==> config.mk <==
export PLATFORM = ihp-sg13g2
export DESIGN_NAME = multi_cycle_controller
export DESIGN_NICKNAME = d
export VERILOG_FILES = /design/src/rtl/multi_cycle_controller.sv
export SDC_FILE = /design/constraint.sdc
export NUM_CORES = 1
export LEC_CHECK = 0
export BUFFER_PORTS_ARGS = -buffer_cell sg13g2_buf_2
export CELL_PAD_IN_SITES_DETAIL_PLACEMENT = 1
export CELL_PAD_IN_SITES_GLOBAL_PLACEMENT = 1
export CORE_MARGIN = 25
export CORE_UTILIZATION = 36
export CTS_CLUSTER_DIAMETER = 200
export CTS_CLUSTER_SIZE = 6
export DETAILED_ROUTE_END_ITERATION = 12
export PLACE_DENSITY_LB_ADDON = 0.2
export SKIP_LAST_GASP = 1
export SYNTH_ARGS = -nofsm -noshare
export SYNTH_HDL_FRONTEND = slang
export SYNTH_SLANG_ARGS = --single-unit
==> constraint.sdc <==
create_clock -name clk -period 1.2 [get_ports clk]
set_clock_uncertainty 0.05 [all_clocks]
set_input_delay 0.18 -clock clk [delete_from_list [all_inputs] [get_ports clk]]
set_output_delay 0.18 -clock clk [all_outputs]
set_load 0.05 [all_outputs]
==> src/rtl/multi_cycle_controller.sv <==
// Main FSM and instruction decode for the multi-cycle RV32I datapath.
// Sequences fetch/decode/execute/memory/writeback over one shared ALU and memory.
module multi_cycle_controller #(
    parameter logic [6:0] HALT_OP = 7'b0000000
) (
    input  logic       clk,
    input  logic       rst,
    input  logic [6:0] op,
    input  logic [2:0] func3,
    input  logic [6:0] func7,
    input  logic       Zero,
    input  logic       Neg,
    output logic       PCWrite,
    output logic       AdrSrc,
    output logic       MemWrite,
    output logic       IRWrite,
    output logic [1:0] ResultSrc,
    output logic [1:0] ALUSrcA,
    output logic [1:0] ALUSrcB,
    output logic [2:0] ALUControl,
    output logic [2:0] ImmSrc,
    output logic       RegWrite,
    output logic       done
);

    localparam logic [6:0] OpLoad   = 7'b0000011;
    localparam logic [6:0] OpStore  = 7'b0100011;
    localparam logic [6:0] OpRType  = 7'b0110011;
    localparam logic [6:0] OpIType  = 7'b0010011;
    localparam logic [6:0] OpJal    = 7'b1101111;
    localparam logic [6:0] OpJalr   = 7'b1100111;
    localparam logic [6:0] OpBranch = 7'b1100011;
    localparam logic [6:0] OpLui    = 7'b0110111;

    typedef enum logic [3:0] {
        StFetch, StDecode, StMemAdr, StMemRead, StMemWb, StMemWrite, StExecR, StExecI,
        StAluWb, StJal, StJalr1, StJalr2, StBranch, StLui, StHalt
    } state_e;

    state_e state_q, state_d;
    logic [2:0] imm_fmt;
    logic       branch_taken;

    function automatic logic [2:0] alu_dec(input logic [2:0] f3, input logic sub_en);
        case (f3)
            3'b000:  return sub_en ? 3'b001 : 3'b000;
            3'b111:  return 3'b010;
            3'b110:  return 3'b011;
            3'b100:  return 3'b100;
            3'b010:  return 3'b101;
            default: return 3'b000;
        endcase
    endfunction

    always_ff @(posedge clk or negedge rst) begin
        if (!rst) begin
            state_q <= StFetch;
        end else begin
            state_q <= state_d;
        end
    end

    always_comb begin
        case (op)
            OpStore:  imm_fmt = 3'b001;
            OpBranch: imm_fmt = 3'b010;
            OpJal:    imm_fmt = 3'b011;
            OpLui:    imm_fmt = 3'b100;
            default:  imm_fmt = 3'b000;
        endcase
    end

    always_comb begin
        case (func3)
            3'b000:  branch_taken = Zero;
            3'b001:  branch_taken = !Zero;
            3'b100:  branch_taken = Neg;
            3'b101:  branch_taken = !Neg;
            default: branch_taken = 1'b0;
        endcase
    end

    always_comb begin
        state_d    = state_q;
        PCWrite    = 1'b0;
        AdrSrc     = 1'b0;
        MemWrite   = 1'b0;
        IRWrite    = 1'b0;
        ResultSrc  = 2'b00;
        ALUSrcA    = 2'b00;
        ALUSrcB    = 2'b00;
        ALUControl = 3'b000;
        ImmSrc     = imm_fmt;
        RegWrite   = 1'b0;
        done       = 1'b0;
        case (state_q)
            StFetch: begin
                IRWrite   = 1'b1;
                ALUSrcB   = 2'b10;
                ResultSrc = 2'b10;
                PCWrite   = 1'b1;
                state_d   = StDecode;
            end
            StDecode: begin
                ALUSrcA = 2'b01;
                ALUSrcB = 2'b01;
                case (op)
                    OpLoad, OpStore: state_d = StMemAdr;
                    OpRType:         state_d = StExecR;
                    OpIType:         state_d = StExecI;
                    OpJal:           state_d = StJal;
                    OpJalr:          state_d = StJalr1;
                    OpBranch:        state_d = StBranch;
                    OpLui:           state_d = StLui;
                    default:         state_d = (op == HALT_OP) ? StHalt : StFetch;
                endcase
            end
            StMemAdr: begin
                ALUSrcA = 2'b10;
                ALUSrcB = 2'b01;
                ImmSrc  = (op == OpStore) ? 3'b001 : 3'b000;
                state_d = (op == OpStore) ? StMemWrite : StMemRead;
            end
            StMemRead: begin
                AdrSrc  = 1'b1;
                state_d = StMemWb;
            end
            StMemWb: begin
                ResultSrc = 2'b01;
                RegWrite  = 1'b1;
                state_d   = StFetch;
            end
            StMemWrite: begin
                AdrSrc   = 1'b1;
                MemWrite = 1'b1;
                state_d  = StFetch;
            end
            StExecR: begin
                ALUSrcA    = 2'b10;
                ALUControl = alu_dec(func3, func7 == 7'b0100000);
                state_d    = StAluWb;
            end
            StExecI: begin
                ALUSrcA    = 2'b10;
                ALUSrcB    = 2'b01;
                ImmSrc     = 3'b000;
                ALUControl = alu_dec(func3, 1'b0);
                state_d    = StAluWb;
            end
            StAluWb: begin
                RegWrite = 1'b1;
                state_d  = StFetch;
            end
            StJal, StJalr2: begin
                // Target already in ALUOut; ALU now forms the link value OldPC+4.
                ALUSrcA = 2'b01;
                ALUSrcB = 2'b10;
                PCWrite = 1'b1;
                state_d = StAluWb;
            end
            StJalr1: begin
                ALUSrcA = 2'b10;
                ALUSrcB = 2'b01;
                ImmSrc  = 3'b000;
                state_d = StJalr2;
            end
            StBranch: begin
                ALUSrcA    = 2'b10;
                ALUControl = 3'b001;
                PCWrite    = branch_taken;
                state_d    = StFetch;
            end
            StLui: begin
                ImmSrc    = 3'b100;
                ResultSrc = 2'b11;
                RegWrite  = 1'b1;
                state_d   = StFetch;
            end
            StHalt: begin
                done    = 1'b1;
                state_d = StHalt;
            end
            default: state_d = StFetch;
        endcase
        // Reset masks the FETCH enables that the forced state would otherwise drive.
        if (!rst) begin
            PCWrite  = 1'b0;
            MemWrite = 1'b0;
            IRWrite  = 1'b0;
            RegWrite = 1'b0;
            done     = 1'b0;
        end
    end

endmodule

==> ihp-sg13g2_excerpts/config.mk <==
# Excerpt of ihp-sg13g2/config.mk
# A value set with ?= is a default, which the design's own settings replace.
export DONT_USE_CELLS += \
sg13g2_lgcp_1 \
sg13g2_sighold \
sg13g2_slgcp_1 \
sg13g2_dfrbp_2
export IO_PLACER_V ?= Metal2
export IO_PLACER_H ?= Metal3
export CORE_MARGIN ?= 17.5
export PLACE_DENSITY ?= 0.65
export MIN_ROUTING_LAYER    ?= Metal2
export MAX_ROUTING_LAYER    ?= Metal5
==> ihp-sg13g2_excerpts/tech.lef <==
# Excerpt of ihp-sg13g2/lef/sg13g2_tech.lef
LAYER Metal2
  TYPE ROUTING ;
  DIRECTION VERTICAL ;
  PITCH 0.48 ;
  WIDTH 0.20 ;
END Metal2
LAYER Metal3
  TYPE ROUTING ;
  DIRECTION HORIZONTAL ;
  PITCH 0.42 ;
  WIDTH 0.20 ;
END Metal3
LAYER Metal4
  TYPE ROUTING ;
  DIRECTION VERTICAL ;
  PITCH 0.48 ;
  WIDTH 0.20 ;
END Metal4
LAYER Metal5
  TYPE ROUTING ;
  DIRECTION HORIZONTAL ;
  PITCH 0.42 ;
  WIDTH 0.20 ;
END Metal5
# Excerpt of ihp-sg13g2/lef/sg13g2_stdcell.lef
SITE CoreSite
  CLASS CORE ;
  SIZE 0.48 BY 3.78 ;
END CoreSite
==> ihp-sg13g2_excerpts/setRC.tcl <==
# Excerpt of ihp-sg13g2/setRC.tcl
# Resistance in kohm and capacitance in pF, per um of wire. Final timing uses extracted values instead.
set_layer_rc -layer Metal2 -resistance 2.53519E-03 -capacitance 1.69121E-04
set_layer_rc -layer Metal3 -resistance 1.54329E-03 -capacitance 1.82832E-04
set_layer_rc -layer Metal4 -resistance 6.31424E-04 -capacitance 1.66454E-04
set_layer_rc -layer Metal5 -resistance 6.84051E-04 -capacitance 8.57431E-05
set_wire_rc -signal -resistance 2.07259E-03 -capacitance 1.73072E-04
set_wire_rc -clock -resistance 2.48603E-03 -capacitance 1.44812E-04
==> ihp-sg13g2_excerpts/cells.lib <==
/* An excerpt, not the whole library; the values are those that the flow read. Cells: for some kinds
   of gate, the type with the most instances after synthesis (run 1). It also covers part of the
   worst setup path after layout (run 1). Delay tables are given for some arcs of that path, cut to
   the rows and columns near its slews and loads. Where several tables fit an arc's edges, the
   slowest sets its delay; tables that set no delay on this path are left out. Further tables are
   examples, with their first few index points only. Everything else is left out. */
/* ihp-sg13g2/lib/sg13g2_stdcell_typ_1p20V_25C.lib */
library (sg13g2_stdcell_typ_1p20V_25C) {
  delay_model : table_lookup;
  capacitive_load_unit (1,pf);
  leakage_power_unit : "1pW";
  time_unit : "1ns";
  voltage_unit : "1V";
  nom_temperature : 25;
  nom_voltage : 1.2;
  operating_conditions (sg13g2_stdcell_typ_1p20V_25C) {
    process : 1;
    temperature : 25;
    voltage : 1.2;
  }
  power_lut_template (POWER_7x7ds1) {
    variable_1 : input_transition_time;
    variable_2 : total_output_net_capacitance;
  }
  lu_table_template (TIMING_DELAY_7x7ds1) {
    variable_1 : input_net_transition;
    variable_2 : total_output_net_capacitance;
  }
  cell (sg13g2_a21oi_1) {
    area : 9.072;
    pin (Y) {
      direction : "output";
      function : "!((A1*A2)+B1)";
      timing () {
        related_pin : "B1";
        timing_sense : negative_unate;
        timing_type : combinational;
        when : "(A1 * !A2)";
        cell_fall (TIMING_DELAY_7x7ds1) {
          index_1 ("0.0186, 0.0966");
          index_2 ("0.001, 0.0234");
          values ( \
            "0.0222611, 0.0743531", \
            "0.0440485, 0.120523" \
          );
        }
      }
    }
    pin (A1) {
      direction : "input";
      capacitance : 0.00301392;
      rise_capacitance : 0.00298592;
      fall_capacitance : 0.00304192;
    }
    pin (A2) {
      direction : "input";
      capacitance : 0.00304949;
      rise_capacitance : 0.00309582;
      fall_capacitance : 0.00300316;
    }
    pin (B1) {
      direction : "input";
      capacitance : 0.00287829;
      rise_capacitance : 0.0029488;
      fall_capacitance : 0.00280779;
    }
  }
  cell (sg13g2_buf_1) {
    area : 7.2576;
    pin (X) {
      direction : "output";
      function : "A";
      timing () {
        related_pin : "A";
        timing_sense : positive_unate;
        timing_type : combinational;
        cell_fall (TIMING_DELAY_7x7ds1) {
          index_1 ("0.0186, 0.0966");
          index_2 ("0.001, 0.0234");
          values ( \
            "0.0526983, 0.107891", \
            "0.0854813, 0.142136" \
          );
        }
      }
    }
    pin (A) {
      direction : "input";
      capacitance : 0.00226339;
      rise_capacitance : 0.00229273;
      fall_capacitance : 0.00223405;
    }
  }
  cell (sg13g2_dfrbpq_2) {
    area : 50.8032;
    pin (Q) {
      direction : "output";
      function : "IQ";
      timing () {
        related_pin : "CLK";
        timing_sense : non_unate;
        timing_type : rising_edge;
        cell_fall (TIMING_DELAY_7x7ds1) {
          index_1 ("0.0186, 0.0966, 0.174");
          index_2 ("0.001, 0.0468");
          values ( \
            "0.166796, 0.229169", \
            "0.204373, 0.266674", \
            "0.229688, 0.291984" \
          );
        }
      }
    }
    pin (CLK) {
      direction : "input";
      capacitance : 0.00277906;
      rise_capacitance : 0.00297907;
      fall_capacitance : 0.00254571;
    }
    pin (D) {
      direction : "input";
      capacitance : 0.00142328;
      rise_capacitance : 0.00141333;
      fall_capacitance : 0.00143324;
    }
    pin (RESET_B) {
      direction : "input";
      capacitance : 0.00513072;
      rise_capacitance : 0.00514108;
      fall_capacitance : 0.00512209;
    }
    ff (IQ,IQN) {
      clear : "RESET_B'";
      clocked_on : "CLK";
      next_state : "D";
    }
  }
  cell (sg13g2_inv_1) {
    area : 5.4432;
    cell_leakage_power : 63.0032;
    pin (Y) {
      direction : "output";
      function : "!(A)";
    }
    pin (A) {
      direction : "input";
      capacitance : 0.00286745;
      rise_capacitance : 0.0029192;
      fall_capacitance : 0.00281571;
    }
  }
  cell (sg13g2_nand2b_1) {
    area : 9.072;
    cell_leakage_power : 128.618;
    pin (Y) {
      direction : "output";
      function : "!(!A_N*B)";
      timing () {
        related_pin : "A_N";
        timing_sense : positive_unate;
        timing_type : combinational;
        cell_fall (TIMING_DELAY_7x7ds1) {
          index_1 ("0.0186, 0.0966");
          index_2 ("0.001, 0.0234");
          values ( \
            "0.0626503, 0.158686", \
            "0.0948581, 0.191487" \
          );
        }
      }
    }
    pin (A_N) {
      direction : "input";
      capacitance : 0.00224218;
      rise_capacitance : 0.0022721;
      fall_capacitance : 0.00221226;
    }
    pin (B) {
      direction : "input";
      capacitance : 0.00302537;
      rise_capacitance : 0.00314371;
      fall_capacitance : 0.00290704;
    }
  }
  cell (sg13g2_nor2_1) {
    area : 7.2576;
    pin (Y) {
      direction : "output";
      function : "!(A+B)";
      timing () {
        related_pin : "B";
        timing_sense : negative_unate;
        timing_type : combinational;
        cell_rise (TIMING_DELAY_7x7ds1) {
          index_1 ("0.0186, 0.0966, 0.174");
          index_2 ("0.001, 0.0234, 0.039");
          values ( \
            "0.0354437, 0.167884, 0.257977", \
            "0.0583183, 0.203188, 0.293381", \
            "0.0706742, 0.236449, 0.327929" \
          );
        }
      }
    }
    pin (A) {
      direction : "input";
      capacitance : 0.00304068;
      rise_capacitance : 0.00301218;
      fall_capacitance : 0.00306918;
    }
    pin (B) {
      direction : "input";
      capacitance : 0.00291906;
      rise_capacitance : 0.00299277;
      fall_capacitance : 0.00284534;
    }
  }
  cell (sg13g2_nor3_1) {
    area : 9.072;
    cell_leakage_power : 95.0841;
    pin (Y) {
      direction : "output";
      function : "!(A+B+C)";
      internal_power () {
        related_pin : "C";
        rise_power (POWER_7x7ds1) {
          index_1 ("0.0186, 0.0966");
          index_2 ("0.001, 0.0234");
          values ( \
            "0.00333837, 0.00370559", \
            "0.00318666, 0.00346449" \
          );
        }
      }
    }
    pin (A) {
      direction : "input";
      capacitance : 0.00301098;
      rise_capacitance : 0.00297013;
      fall_capacitance : 0.00305182;
    }
    pin (B) {
      direction : "input";
      capacitance : 0.00302226;
      rise_capacitance : 0.00301265;
      fall_capacitance : 0.00303188;
    }
    pin (C) {
      direction : "input";
      capacitance : 0.00289876;
      rise_capacitance : 0.00297618;
      fall_capacitance : 0.00282134;
    }
  }
  cell (sg13g2_o21ai_1) {
    area : 9.072;
    cell_leakage_power : 126.64;
    pin (Y) {
      direction : "output";
      function : "!((A1+A2)*B1)";
      timing () {
        related_pin : "A2";
        timing_sense : negative_unate;
        timing_type : combinational;
        cell_rise (TIMING_DELAY_7x7ds1) {
          index_1 ("0.0186, 0.0966");
          index_2 ("0.001, 0.0234");
          values ( \
            "0.0584838, 0.216364", \
            "0.0878974, 0.251992" \
          );
        }
      }
      internal_power () {
        related_pin : "B1";
        rise_power (POWER_7x7ds1) {
          index_1 ("0.0186, 0.0966, 0.174");
          index_2 ("0.001, 0.0234");
          values ( \
            "0.00172614, 0.00224959", \
            "0.00156982, 0.00200902", \
            "0.00172095, 0.00186158" \
          );
        }
      }
    }
    pin (A1) {
      direction : "input";
      capacitance : 0.00337155;
      rise_capacitance : 0.00346418;
      fall_capacitance : 0.00327892;
    }
    pin (A2) {
      direction : "input";
      capacitance : 0.0033406;
      rise_capacitance : 0.00352754;
      fall_capacitance : 0.00315366;
    }
    pin (B1) {
      direction : "input";
      capacitance : 0.00320963;
      rise_capacitance : 0.00329962;
      fall_capacitance : 0.00311964;
    }
  }
}
Cells and area after synthesis (run 1), for the excerpt's cell types
instances and area
  library cell                   count  area (um^2)
  o21ai_1                        16     145.2
  nor3_1                         13     117.9
  nor2_1                         12     87.1
  nand2b_1                       9      81.6
  inv_1                          9      49.0
  a21oi_1                        6      54.4
  buf_1                          1      7.3
  types not in the excerpt (27)  67     967.0
  all cells                      133    1509.5

Slew, load and delay along the final worst setup path (run 1)
With extracted wires. A load is pins plus wire; the timer also models wire resistance, so a delay can differ from the table's value at that load.

launch
  kind = register to output
  launch clock arrival = 0.1421 ns

arcs
  library cell  arc       edges         wire delay to the input (ns)  slew at the input (ns)  fanout  load (pF)  arc delay (ns)  output arrival (ns)
  dfrbpq_2      CLK to Q  rise to fall  0.0000                        0.0329                  8       0.0449     0.2326          0.3747
  buf_1         A to X    fall to fall  0.0012                        0.0818                  3       0.0180     0.1220          0.4979
  nand2b_1      A_N to Y  fall to fall  0.0001                        0.0648                  2       0.0107     0.1236          0.6216
  nor2_1        B to Y    fall to rise  0.0001                        0.0761                  1       0.0073     0.0922          0.7139
  a21oi_1       B1 to Y   rise to fall  0.0001                        0.0866                  1       0.0065     0.0592          0.7732
  o21ai_1       A2 to Y   fall to rise  0.0001                        0.0608                  1       0.0071     0.1185          0.8919
  buf_4         A to X    rise to rise  0.0001                        0.1071                  1       0.0536     0.1597          1.0516

at the end point
  arrival = 1.0528 ns
  required time = 0.9700 ns
  setup slack = -0.0828 ns

==> results list, run 1 <==
- Post-Place Cells: 192
- Final worst-path cycle share: 107%
* Wire length per cell: 28.0 um
- Once detailed placement completed, the half-perimeter wirelength came to 4390 um.
- Largest registers: state_q x4
* Clock tree from TritonCTS: done
- Pin count of the biggest net entering global routing: 9
* Maximum fanout count along the critical path: 8
- Number of sinks on the clock net: 4
- Measured along the x axis, the die boundary spans 115 um.
- Failing checks: setup timing
* Iteration count of the initial detailed-routing pass: 4
- The first global-routing pass estimated 8020 um of wire.
- The flow ran to the end, but the final reports show violations.
- Total grt overflow: 0
- The number of clock buffers added by TritonCTS is 3.
- Core outline area: 3860 um2
- No sink is reached through more buffers than the 2 on the longest clock path.
- Setup violations remaining at the end of the flow were counted as 5.
- Sequential elements use 13.0% of the synthesized area.
- The final max-slew violation count came to 0.
- Critical Path AT: 1.05 ns
- On the worst path, the slowest cell contributes a delay of 0.23 ns.
* Tapcells: 0
- RSZ-0062 raised after global routing: yes
- Critical Path Sink Type: output port
- Of the cells placed in the final design, the portion with a size suffix greater than 1 is 40.0%.
- Routability-driven placement finished with a final weighted congestion of 0.493.
* Pins over their fanout limit: 0
- The register with the most flip-flops in the layout has 4 of them.
- 0 antenna diodes ended up in the layout.
- The critical path goes through buf_1, nand2b_1, nor2_1, a21oi_1, o21ai_1, buf_4.
- Warnings, synthesis: 1
* Area growth from synthesis to layout: 54.4%
- Leakage power of the design: 0.0848 uW
- Start point of the critical path: state_q[0]$_DFF_PN0_
- Power per Cell Area: 580 nW/um2
- The most critical setup path has its endpoint at ALUControl[0].
* Worst reg2reg endpoint: state_q[2]$_DFF_PN0_
- In the routed design, unresolved DRC markers number 0.
- Hold-fix buffer count after cts: 0
- Die Height: 115 um
* Hold crit path type: in2async
- Pin placement for this block handled 39 I/O pins.
- The synthesized design spends more area on one cell type than any other, namely sg13g2_dfrbpq_1.
- Number of nets with antenna violations after detailed routing: 0
* Number of non-filler instances in the completed layout: 205
- Port buffering added 38 buffers.
- The worst register-to-register path begins at state_q[3]$_DFF_PN0_.
- The smallest clock period supported by the final layout is computed as 1.28 ns.
- Reg clk slew, reported paths: 0.03 ns
* Aggregate routed wire length: 5750 um
- Routed vias/inst: 6.03
- Deepest level of the CTS H-tree: 1
- Clock latency on the worst-skew pair, taken at its later pin, is 0.14 ns.
* Worst-case reg-to-reg path depth: 7
- When the netlist entered floorplanning its net count stood at 154.
* Cell area after technology mapping: 1510 um2
- Starting DRT DRC Count: 97
- Type of origin of the critical path: register
* Number of antenna violations at the first check in global routing: 0
- In the final timing run, aggregate negative setup slack is -0.213 ns.
- IR analysis of the VDD net gives a maximum drop of 4500 uV.
- Setup Slack @ Placement: 0.0281 ns
- In the global route stage, overall resource usage came out at 5.53%.
* Final Hold Viols: 0
- Mean instance size in the synthesized netlist: 11.4 um2
- The number of global-route vias before repair was 1,224.
* Fin nets: 228
- Full die area: 13,200 um2
- Worst endpoint required time: 0.97 ns
- The slowest stage of the critical path is the sg13g2_dfrbpq_2 cell.
- The routed layout has 1,236 vias.
* Number of maximum-capacitance constraint violations: 0
- The netlist uses 34 different library cells.
- Slew at the pin with the worst max-slew slack: 0.180 ns
* Register bit total from synthesis: 4
- state_q holds more flip-flops than any other register.
* Synth area leaders: sg13g2_dfrbpq_1 13%, sg13g2_o21ai_1 9.6%, sg13g2_nor3_1 7.8%, sg13g2_nor2_1 5.8%, sg13g2_nand2b_1 5.4%
* Final worst setup slack: -0.0828 ns
- Headroom to the max-slew limit: 92.8%
* Internal reg-to-reg setup slack: 0.04 ns
- Timing-limited maximum frequency: 0.780 GHz
- The top cell type by area accounts for 13.0% of the synthesized area.
* Post-synthesis instance total: 133
- For this run, the share of the core covered by cells in the final layout is 60.4%.
- Library cell used as clock root buffer: sg13g2_buf_2
* Starting density of the core: 39.1%
- Crit Path Category: reg2out
- The floorplan has 16 rows.
-- cell type report --
cell class                 instances  area [um2]
timing repair buffer              78         818
inverter                           9        49.0
clock buffer                       3        27.2
fill                             316        1530
multi-input combinational        111        1230
sequential                         4         203
-- worst max-delay path: cells and delay by family (launching register included) --
family | cells | cell delay (ns)
flip-flops | 1 | 0.23
AND/OR/NAND/NOR | 2 | 0.21
AO/OA/AOI/OAI | 2 | 0.18
buffers and inverters | 2 | 0.28
-- metrics by stage --
step                hold slack (ns)  total power (uW)  cell area, um2
floorplan                     0.227               778            1560
global placement              0.344              1000            1990
detailed placement            0.361              1020            1990
CTS                           0.219              1150            2130
global route                  0.211              1430            2330
finish                        0.217              1350            2330
-- kinds of logic after synthesis --
logic type                after synthesis  share of synthesized area (%)
DFF                                     4                           13.0
muxes                                   1                           1.20
and+or+nand+nor                        78                           50.4
AOI/OAI and AO/OA                      27                           17.4
xor gates and xnor gates                5                           4.81
buffers and inverters                  18                           13.2
-- per-layer routing --
layer	part of all wire, %	global-route usage [%]	wire [um]
Metal3	37	7.00	2110
Metal2	61	16.3	3510
Metal4	2.1	0	123
Metal5	0	0	0
-- power by group --
group | internal [uW] | switching [uW]
Combinational | 444 | 560
Clock | 48.8 | 36.2
Sequential | 225 | 37.7
-- synthesized netlist by cell type (all sizes together) --
library cell and number:
nand3 3, or3 2, nor2b 6, mux2 1
nor4 7, xor2 4, nand4 3, nand3b 3
a221oi 2, a21oi 6, inv 9, or2 6
and3 2, nor3 14, nor2 12, nand2b 9
dfrbpq 4, a22oi 2, a21o 1, nand2 8
buf 9, o21ai 16, xnor2 1, and4 1
or4 1, and2 1
-- layout by cell type, fill, tap and decap left out --
master,netlist,final
sg13g2_or2_2,1,1
sg13g2_nand2_1,8,7
sg13g2_nand4_1,3,3
sg13g2_and3_1,2,2
sg13g2_nor4_2,2,5
sg13g2_and4_1,1,1
sg13g2_nand2b_1,9,9
sg13g2_or4_1,1,1
sg13g2_o21ai_1,16,16
sg13g2_a21oi_2,0,4
sg13g2_xnor2_1,1,1
sg13g2_nand2_2,0,1
sg13g2_nor3_2,1,6
sg13g2_a21o_1,1,1
sg13g2_nor4_1,5,2
sg13g2_mux2_1,1,1
sg13g2_buf_2,4,40
sg13g2_nand3b_1,3,3
sg13g2_buf_4,1,3
sg13g2_inv_1,9,9
sg13g2_or2_1,5,5
sg13g2_dfrbpq_2,0,4
sg13g2_or3_1,2,2
sg13g2_nor2b_2,1,4
sg13g2_a21oi_1,6,2
sg13g2_buf_1,1,28
sg13g2_a22oi_1,2,2
sg13g2_nor2_2,0,4
sg13g2_buf_8,2,10
sg13g2_nor2b_1,5,2
sg13g2_nand3_1,3,3
sg13g2_nor3_1,13,8
sg13g2_nor2_1,12,8
sg13g2_a221oi_1,2,2
sg13g2_xor2_1,4,4
sg13g2_and2_1,1,1
-- timing repair --
item,CTS,global route
setup endpoints to repair,10,12
cloned,0,0
setup buffers,4,6
pin swaps,1,9
gates resized for setup,18,29
-- worst min path at each step --
| stage | endpoint | from | cells past startpoint |
|---|---|---|---|
| after floorplan | state_q[0]$_DFF_PN0_ | rst | 0 |
| final | state_q[0]$_DFF_PN0_ | rst | 1 |
| after global placement | state_q[3]$_DFF_PN0_ | state_q[1]$_DFF_PN0_ | 2 |
| after detailed placement | state_q[3]$_DFF_PN0_ | rst | 1 |
| after global routing | state_q[2]$_DFF_PN0_ | rst | 1 |
| after CTS | state_q[0]$_DFF_PN0_ | rst | 1 |
Note: power is estimated with default switching activity, not from simulation.
==> inputs of run 2 (changes only) <==
--- a/config.mk
+++ b/config.mk
@@ -5,14 +5,15 @@
 export SDC_FILE = /design/constraint.sdc
 export NUM_CORES = 1
 export LEC_CHECK = 0
+export ABC_AREA = 1
 export BUFFER_PORTS_ARGS = -buffer_cell sg13g2_buf_2
 export CELL_PAD_IN_SITES_DETAIL_PLACEMENT = 1
 export CELL_PAD_IN_SITES_GLOBAL_PLACEMENT = 1
-export CORE_MARGIN = 25
-export CORE_UTILIZATION = 36
+export CORE_AREA = 25 25 88 91
 export CTS_CLUSTER_DIAMETER = 200
 export CTS_CLUSTER_SIZE = 6
 export DETAILED_ROUTE_END_ITERATION = 12
+export DIE_AREA = 0 0 113 116
 export PLACE_DENSITY_LB_ADDON = 0.2
 export SKIP_LAST_GASP = 1
 export SYNTH_ARGS = -nofsm -noshare
==> run 2 against run 1 <==
Compared with the run above:
- the flow still finishes with violations (setup timing)
- sequential power is essentially flat
- non-clock buffer count shrank 7
- routed wire length is 22% lower
- worst hold slack got worse by 0.018 ns
- largest cell class unchanged
- power shrank 12%
- synthesized cell count shrank 8.3%
- sequential share of layout area grew 1.3 points
- count of clock-buffer cells in the layout grew 1
- area after synthesis fell by 21%
- design area decreased by 13%
- first-iteration DRC count is 40% lower
==> results list, run 2 <==
- Status: finished, violations left
- The checks that failed: setup timing.
- Entering global routing, the biggest net connects 8 pins.
* Hold-fix buffer count after cts: 0
- Final Hold Viols: 0
- Synthesis instantiated 21 different standard cells from the library.
- Die Height: 116 um
- In this run the count of I/O pins placed on the die edge is 39.
- Register bank with the most flops: state_q
- Ys flop type: sg13g2_dfrbpq_1
- The final max-slew violation count was 0.
* Cell area after technology mapping: 1200 um2
- Internal power summed over all cells: 618 uW
- Final worst-path cycle share: 102%
- Setup repair after global routing could not meet its margin everywhere.
- Number of sinks on the clock net: 4
- Clock tree synthesis inserted a total of 3 buffers.
* Starting DRT DRC Count: 58
- Maximum ir drop on the vdd rail: 3430 uV
- Leaving out fill and tap cells, the most frequent cell in the layout is sg13g2_buf_2.
* Largest registers: state_q x4
- Switching portion of total power: 47.8%
- Maximum buffer depth of the clock tree: 2
- Register bit total from synthesis: 4
- 0 antenna diodes ended up in the layout.
- In the final layout, the share of cells above drive strength 1 is 38.8%.
* Critical Path Sink Type: output port
- Wires add up to 4500 um.
* Type of origin of the critical path: register
- Timing-limited maximum frequency: 0.816 GHz
- Routability congestion estimate from global placement: 0.529
* Deepest level of the CTS H-tree: 1
- In the layout the commonest cells are 32 x sg13g2_buf_2, 29 x sg13g2_buf_1, 25 x sg13g2_nand2_1.
* Slowest CP cell: sg13g2_dfrbpq_2
* Iteration count of the initial detailed-routing pass: 4
- The first global-routing pass estimated 6650 um of wire.
- Setup violators final: 4
- The number of antenna violations at the first check in global routing is 0.
* Overall via count from detail_route: 1,026
* Leading cell type by number of instances after synthesis: sg13g2_nand2_1
- Of all nets on the critical path, the largest fanout is 5.
- Filler Cell Count: 344
- Area growth from synthesis to layout: 68.7%
- Part of the total power dissipated in combinational logic: 69.9%
- Total nets after synthesis: 143
- Number of flip-flops in the largest register: 4
- Clock latency on the worst-skew pair, taken at its later pin, is 0.13 ns.
- Slew at the pin with the worst max-slew slack: 0.189 ns
- Routed vias/inst: 5.23
- DIE WIDTH: 113 um
- Hold crit path type: in2async
- Synth area leaders: sg13g2_nand2_1 18%, sg13g2_dfrbpq_1 16%, sg13g2_nor2_1 11%, sg13g2_nand3_1 9.1%, sg13g2_inv_1 8.2%
* Reg clk slew, reported paths: 0.03 ns
- TritonCTS built the clock tree.
- Once layout is complete, the utilization of the core stands at 50.5%.
- Number of nets with antenna violations after detailed routing: 0
* Power share of the clock group: 7.6%
- Drc violations: 0
- Net Sw Power: 567 uW
* Critical Path AT: 1.00 ns
- The largest single stage delay on the critical path is 0.22 ns.
- In the final layout, the multi-input gates occupy 887 um2.
* Portion of synthesized cell area occupied by the leading cell type: 17.5%
- Sum of net half-perimeters after detailed placement: 3490 um
- The net count of the finished layout is 218.
- Leading post-synthesis cells by instance count: 29 x sg13g2_nand2_1, 19 x sg13g2_nor2_1, 18 x sg13g2_inv_1, 12 x sg13g2_nand3_1, 7 x sg13g2_nor3_1
- Summed over all cells, the static leakage comes to 0.112 uW.
- Warnings, synthesis: 1
- A synthesized cell averages 9.83 um2.
* Port Buffers: 38
- Core Rows: 17
* Post-layout minimum cycle time: 1.23 ns
* Total routed wire length on the Metal2 layer: 2640 um
* Total grt overflow: 0
- Tapcells: 0
- Power spread over the standard cell area amounts to 586 nW/um2.
* Series of cell instances along the critical path: nor2_2, nand3_1, buf_1, nor2_1, buf_2
* Headroom to the max-slew limit: 92.5%
- Wire length on Metal4: 140 um
- Pins over their fanout limit: 0
- The die covers 13,100 um2.
- The worst setup path is of the reg2out kind.
- Starting density of the core: 29.9%
- Overall routing resource usage: 4.56%
- At the worst endpoint, the required time is 0.97 ns.
- Part of the Yosys area used for sequential elements: 16.3%
- Summed over all instances, the cell type with the most area after synthesis is sg13g2_nand2_1.
- Detailed routing placed a total of 1720 um of wire on Metal3.
* Core outline area: 4010 um2
- Post-synthesis instance total: 122
* Area of all sequential standard cells: 203 um2
- After detailed routing, the average wire length per cell comes to 23.0 um.
- The tool flagged a number of max-cap violations equal to 0.
* Number of non-filler instances in the completed layout: 196
- In this run, placement finished with an instance count of 170.
* Number of global-route vias before repair: 1,048
- Setup slack on the critical path of the routed design comes to -0.0262 ns.
- The cell sitting at the root of the clock tree is a sg13g2_buf_2.
* Share of total power in sequential cells: 22.5%
run 2: cell types whose count changed in the layout (fill, tap and decap cells not counted), sizes merged, moves of 6 or more:
cell / before / now
nand3: 3 / 12
nor4: 7 / 1
nand2b: 9 / 2
buf: 81 / 75
o21ai: 16 / 6
or2: 6 / 0
nand2: 8 / 31
nor2: 12 / 23
inv: 9 / 21
nor3: 14 / 8
run 2: layout make-up:
cell class,count,share of cell area [%]
Inverter,21,6.82
Sequential cell,4,10.0
Multi-Input combinational cell,96,43.9
Timing Repair Buffer,71,37.6
Clock buffer,4,1.70
run 2: layer usage:
layer   track usage [%]  share of wire (%)
Metal5                0                  0
Metal4                0                3.1
Metal3             6.41                 38
Metal2             12.4                 59
run 2: through the flow:
stage | area (um2) | power (uW) | setup TNS (ns) | hold WS [ns] | setup slack, ns
2_1_floorplan | 1210 | 726 | -0.180 | 0.227 | -0.180
3_3_place_gp | 1590 | 867 | 0 | 0.335 | 0.0332
3_5_place_dp | 1590 | 875 | 0 | 0.335 | 0.0269
4_1_cts | 1770 | 1030 | 0 | 0.191 | 0.00304
5_1_grt | 2020 | 1250 | -0.639 | 0.197 | -0.107
6_report | 2020 | 1190 | -0.0570 | 0.199 | -0.0262
run 2: kinds of logic (layout without fill, tap and decap cells):
| group | count (synthesis) | in the layout | synth area share (%) |
|---|---|---|---|
| AO/OA/AOI/OAI | 10 | 10 | 7.71 |
| flip-flops | 4 | 4 | 16.3 |
| buffers and inverters | 22 | 96 | 14.7 |
| AND/OR/NAND/NOR | 86 | 86 | 61.3 |
run 2: path summary, 6_finish.rpt:
kind                                 startpoint  cells after the start                    to  slack [ns]
max                        state_q[1]$_DFF_PN0_                      5               IRWrite       -0.03
min reg2reg                state_q[1]$_DFF_PN0_                      4  state_q[2]$_DFF_PN0_        0.46
min                                         rst                      1  state_q[1]$_DFF_PN0_        0.20
max reg2reg                state_q[1]$_DFF_PN0_                      6  state_q[0]$_DFF_PN0_        0.22
min in group clk                          op[5]                      5  state_q[2]$_DFF_PN0_        0.32
max in group asynchronous                   rst                      1  state_q[3]$_DFF_PN0_        0.88
run 2: what timing repair did:
action / in CTS / in global routing
gates resized for setup: 13 / 31
cloned: 0 / 0
setup buffers: 12 / 12
pin swaps: 5 / 13
endpoints found under the setup margin: 13 / 13
run 2: power by group through the flow:
stage | clock, uW | combinational, uW | sequential [uW]
after floorplan | 0 | 478 | 248
final | 90.3 | 829 | 266
after CTS | 92.9 | 672 | 263
after detailed placement | 0 | 609 | 266
after global placement | 0 | 602 | 265
after global routing | 98.5 | 885 | 270
run 2: critical path: cells and delay by family, from the launching register on:
kind          cells  cell delay [ns]
simple gates      3             0.36
buf+inv           2             0.28
flops             1             0.22
